File: src/rtl/multi_debounce.sv
// Multi-channel debouncer: per-channel synchroniser, ms_tck-qualified stability counter, rise/fall pulses.
// Optional per-channel long-press detector is built when LONG_PRESS_EN is defined.
module multi_debounce #(
   parameter int   CHANNELS    = 4,
   parameter int   TIME        = 5,
   parameter int   CNT_W       = 7,
   parameter int   SYNC_STAGES = 2,
   parameter logic INIT_LEVEL  = 1'b1,
   parameter int   HOLD_TIME   = 1000,
   parameter int   HOLD_W      = 10
) (
   input  logic                clk,
   input  logic                rst_n,
   input  logic                ms_tck,
   input  logic [CHANNELS-1:0] sig_in,
   output logic [CHANNELS-1:0] sig_out,
   output logic [CHANNELS-1:0] rise,
   output logic [CHANNELS-1:0] fall,
   output logic                any_change,
   output logic [CHANNELS-1:0] long_press
);

   localparam logic [CNT_W-1:0] LP_CNT_LAST = CNT_W'(TIME - 1);

   logic [CHANNELS-1:0] w_rise_next;
   logic [CHANNELS-1:0] w_fall_next;
   logic                r_any;

   if (CHANNELS < 1 || TIME < 1 || TIME > (2**CNT_W) - 1 || SYNC_STAGES < 2 ||
       HOLD_TIME < 1 || HOLD_TIME > (2**HOLD_W) - 1) begin : g_param_check
      $error("multi_debounce: parameter out of range");
   end

   genvar gi;
   generate
      for (gi = 0; gi < CHANNELS; gi++) begin : g_ch
         logic [SYNC_STAGES-1:0] r_sync;
         logic [CNT_W-1:0]       r_cnt;
         logic                   r_out;
         logic                   r_rise;
         logic                   r_fall;
         logic                   w_s;
         logic                   w_diff;
         logic                   w_accept;

         assign w_s      = r_sync[SYNC_STAGES-1];
         assign w_diff   = w_s ^ r_out;
         assign w_accept = w_diff & ms_tck & (r_cnt == LP_CNT_LAST);

         assign w_rise_next[gi] = w_accept & w_s;
         assign w_fall_next[gi] = w_accept & ~w_s;

         // Any cycle where the synchronised input agrees with the output restarts the count.
         always_ff @(posedge clk) begin
            if (!rst_n) begin
               r_sync <= {SYNC_STAGES{INIT_LEVEL}};
               r_cnt  <= '0;
               r_out  <= INIT_LEVEL;
               r_rise <= 1'b0;
               r_fall <= 1'b0;
            end else begin
               r_sync <= {r_sync[SYNC_STAGES-2:0], sig_in[gi]};
               r_rise <= w_rise_next[gi];
               r_fall <= w_fall_next[gi];
               if (!w_diff) begin
                  r_cnt <= '0;
               end else if (ms_tck) begin
                  if (w_accept) begin
                     r_out <= w_s;
                     r_cnt <= '0;
                  end else begin
                     r_cnt <= r_cnt + 1'b1;
                  end
               end
            end
         end

         assign sig_out[gi] = r_out;
         assign rise[gi]    = r_rise;
         assign fall[gi]    = r_fall;

`ifdef LONG_PRESS_EN
         localparam logic [HOLD_W-1:0] LP_HOLD_LAST = HOLD_W'(HOLD_TIME - 1);
         logic [HOLD_W-1:0] r_hold;
         logic              r_long;

         // Counter saturates at HOLD_TIME so each press yields a single pulse.
         always_ff @(posedge clk) begin
            if (!rst_n || (r_out == INIT_LEVEL)) begin
               r_hold <= '0;
               r_long <= 1'b0;
            end else begin
               r_long <= 1'b0;
               if (ms_tck && (r_hold <= LP_HOLD_LAST)) begin
                  r_hold <= r_hold + 1'b1;
                  r_long <= (r_hold == LP_HOLD_LAST);
               end
            end
         end

         assign long_press[gi] = r_long;
`else
         assign long_press[gi] = 1'b0;
`endif
      end
   endgenerate

   always_ff @(posedge clk) begin
      if (!rst_n) begin
         r_any <= 1'b0;
      end else begin
         r_any <= |(w_rise_next | w_fall_next);
      end
   end

   assign any_change = r_any;

endmodule

File: config.mk
export PLATFORM = asap7
export DESIGN_NAME = multi_debounce
export DESIGN_NICKNAME = d
export VERILOG_FILES = /design/src/rtl/multi_debounce.sv
export SDC_FILE = /design/constraint.sdc
export NUM_CORES = 1
export LEC_CHECK = 0
export BUFFER_PORTS_ARGS = -buffer_cell BUFx2_ASAP7_75t_R
export CELL_PAD_IN_SITES_DETAIL_PLACEMENT = 0
export CELL_PAD_IN_SITES_GLOBAL_PLACEMENT = 2
export CORE_MARGIN = 1.2
export CORE_UTILIZATION = 25
export CORNER = BC
export DETAILED_ROUTE_END_ITERATION = 6
export PLACE_DENSITY = 0.65
export SLEW_MARGIN = 20
export SYNTH_ARGS = -nofsm -noshare
export SYNTH_HDL_FRONTEND = slang
export SYNTH_SLANG_ARGS = --single-unit
File: constraint.sdc
# times in ps, capacitances in fF
create_clock -name clk -period 190 [get_ports clk]
set_input_delay 28.5 -clock clk [delete_from_list [all_inputs] [get_ports clk]]
set_output_delay 28.5 -clock clk [all_outputs]
set_load 0.5 [all_outputs]
==> impl_metrics.tcl <==
set metrics [dict create \
    drt-initial-drc-count 61 \
    hp-start "sig_in[3]" \
    p_leak_nw 21.84 \
    cts_tree "done" \
    cts_buffers 5 \
    seq_area_um2 14.29 \
    holdPathEnd "g_ch[3].r_sync[0]$_SDFF_PN1_" \
    path_clk_slew_ps 21 \
    synth-seq-cells 49 \
    dpl_cell_area_um2 34.63 \
    r2r_start "g_ch[0].r_sync[1]$_SDFF_PN1_" \
    maxCapViolations 0 \
    clkPwrFrac 0.348 \
    drt_first_pass_iters 2 \
    die_w_um 13.69 \
    r2r_cells 4 \
    nets 259 \
    crit_type "register to register" \
    combPwrFrac 0.053 \
    vdd_drop_max_mv 4.101 \
    period_minus_slack_ps 162.3 \
    tightestPinTransition_ps 80.62 \
    clockBufferDepth 2 \
    cp_data_required_time_ps 226 \
    via_per_inst 5.479 \
    drive_gt1_frac 0.3294 \
    p_int_mw 0.5071 \
    seq_power_share 0.599 \
    fin_area_um2 35.74 \
    ys_seq_area_frac 0.4481 \
    hold_viol_final 0 \
    grt_max_degree 17 \
    yosysUniqueCellTypes 23 \
    synth.area.top_cells "DFFHQNx1 (45%), AND3x1 (8.0%), AND2x2 (6.6%), XOR2x2 (6.0%), OAI21x1 (5.1%)" \
    antenna_cells 0 \
    cp_data_arrival_time_ps 198 \
    finalClockSkew_ps 3.041 \
    clk_latency_ps 44 \
    start_util 0.2564 \
    switchingPower_mw 0.1471 \
    reg2reg_slack_ps 28 \
    netlist_area_um2 31.89 \
    grt_pass1_wl_um 825 \
    period_share 0.8543 \
    gp_congestion 0.5060 \
    clockRootBuffer "BUFx4" \
    setup_viol_count_final 0 \
    fillers 592 \
    yosys.area.top_type "DFFHQNx1" \
    yosys_warnings 1 \
    die_h_um 13.69 \
    power_density_nw_per_um2 18310 \
    core_um2 124.3 \
    slew_viol_final 0 \
    swShare 0.2249 \
    die_area_um2 187.5 \
    rows 41 \
    synth.top_cell.area_share 0.4481 \
    rr_endpoint "any_change$_SDFF_PN0_" \
    clock_sinks 49 \
    ctsHtreeMaxLevel 2 \
    relSlewSlack 0.7481 \
    cp-start-kind "register" \
    overflow 0 \
    grt_pass1_vias 1809 \
    ios 24 \
    area_delta_synth_final_pct 12.07 \
    wire_per_inst_um 1.485 \
    hold_path_depth 4 \
    dp_hpwl_um 364.1 \
    synthCells 236 \
    hold_class "primary input to register" \
    track_usage 0.03366 \
    status "complete, no violations" \
    final_common_cell "DFFHQNx1" \
    cp-end-kind "register" \
    max_freq_ghz 6.161 \
    io_buffers 19 \
    drc 0 \
    ant_nets 0 \
    crit_fanout 4 \
    num_vias 1830 \
    multiInputGateArea_um2 14.52 \
    wl_um 496 \
    final_cell_mix "DFFHQNx1 (49), AND3x1 (29), INVx1 (28)" \
    tns_ps 0 \
    rsz0062_at_grt "no" \
    syn_area_per_cell_um2 0.1351 \
]
[worst max path at each step]
stage | cells past startpoint | end | startpoint
2_1_floorplan | 4 | g_ch[2].r_fall$_SDFF_PN0_ | g_ch[2].r_sync[1]$_SDFF_PN1_
3_5_place_dp | 5 | g_ch[3].r_cnt[4]$_SDFFE_PN0P_ | ms_tck
5_1_grt | 4 | any_change$_SDFF_PN0_ | g_ch[0].r_sync[1]$_SDFF_PN1_
3_3_place_gp | 5 | g_ch[3].r_cnt[4]$_SDFFE_PN0P_ | ms_tck
6_report | 4 | any_change$_SDFF_PN0_ | g_ch[0].r_sync[1]$_SDFF_PN1_
4_1_cts | 4 | any_change$_SDFF_PN0_ | g_ch[0].r_sync[1]$_SDFF_PN1_
[cell type report]
class | count | area share
Tap cell | 82 | 0.06691
Tie cell | 4 | 0.004896
Timing Repair Buffer | 29 | 0.06487
Clock buffer | 6 | 0.02081
Sequential cell | 49 | 0.3998
Inverter | 28 | 0.03427
Clock inverter | 1 | 0.002040
Multi-Input combinational cell | 135 | 0.4064
[flip-flops by register name, summed over array words and instances (netlist names)]
signal and flops:
any_change 1, g_ch.r_out 4, g_ch.r_fall 4, g_ch.r_sync 8, g_ch.r_cnt 28, g_ch.r_rise 4
[cell usage after synthesis]
cell type and instances:
AND3x1 29, XOR2x2 12, TIELOx1 1, OR3x1 8, INVx1 28, BUFx3 1, AO21x1 1, AND2x2 24
OAI21x1 14, NOR2x1 6, DFFHQNx1 49, BUFx4f 1, AND5x1 3, AND5x2 2, OR4x1 2, OR5x1 8
BUFx6f 1, OA31x2 1, NAND2x1 14, BUFx2 20, AND4x1 3, XNOR2x2 6, AND4x2 2
[worst max-delay path, stage by stage, from the launching register on]
cell	delay [ps]
DFFHQNx1	48
XOR2x2	33
AND3x1	19
AND4x1	31
OA31x2	24
[power groups by stage]
stage / sequential, mW / combinational, mW / clock (mW)
detailed placement: 0.408 / 0.0329 / 0
CTS: 0.392 / 0.0349 / 0.236
global route: 0.392 / 0.0366 / 0.244
global placement: 0.408 / 0.0328 / 0
finish: 0.392 / 0.0344 / 0.228
floorplan: 0.407 / 0.0292 / 0
[kinds of logic (layout without fill, tap and decap cells)]
logic type | after synthesis | after routing | share of synthesized area
xor gates and xnor gates | 18 | 18 | 0.09053
AOI/OAI and AO/OA | 16 | 16 | 0.06081
and+or+nand+nor | 101 | 101 | 0.3041
buffers and inverters | 51 | 64 | 0.09511
other | 1 | 4 | 0.001372
DFF | 49 | 49 | 0.4481
[layer usage]
metal / vias to the layer above / wire length (µm) / GRT usage
M1: 789 / - / -
M2: 967 / 208 / 0.07101
M3: 56 / 246 / 0.06802
M4: 18 / 25 / 0.01283
M5: 0 / 16 / 0.01218
M6: 0 / 0 / 0
M7: - / 0 / 0
[per-stage QoR]
stage	power, mW	setup slack [ps]	utilization	hold WS, ps	std cells
after floorplan	0.4362	32.95	-	27.65	239
after global placement	0.4409	10.23	0.2785	30.63	323
after detailed placement	0.4409	10.01	0.2785	30.66	323
after CTS	0.6629	25.02	0.2874	2.994	334
after global routing	0.6730	22.51	0.2874	2.428	334
final	0.6542	27.69	0.2874	3.627	334
[repair_timing]
item,4_1_cts,5_1_grt
hold buffers,4,0
setup buffers,0,0
resized for setup,0,0
hold endpoints to repair,4,0
(Power assumes the default switching activity.)
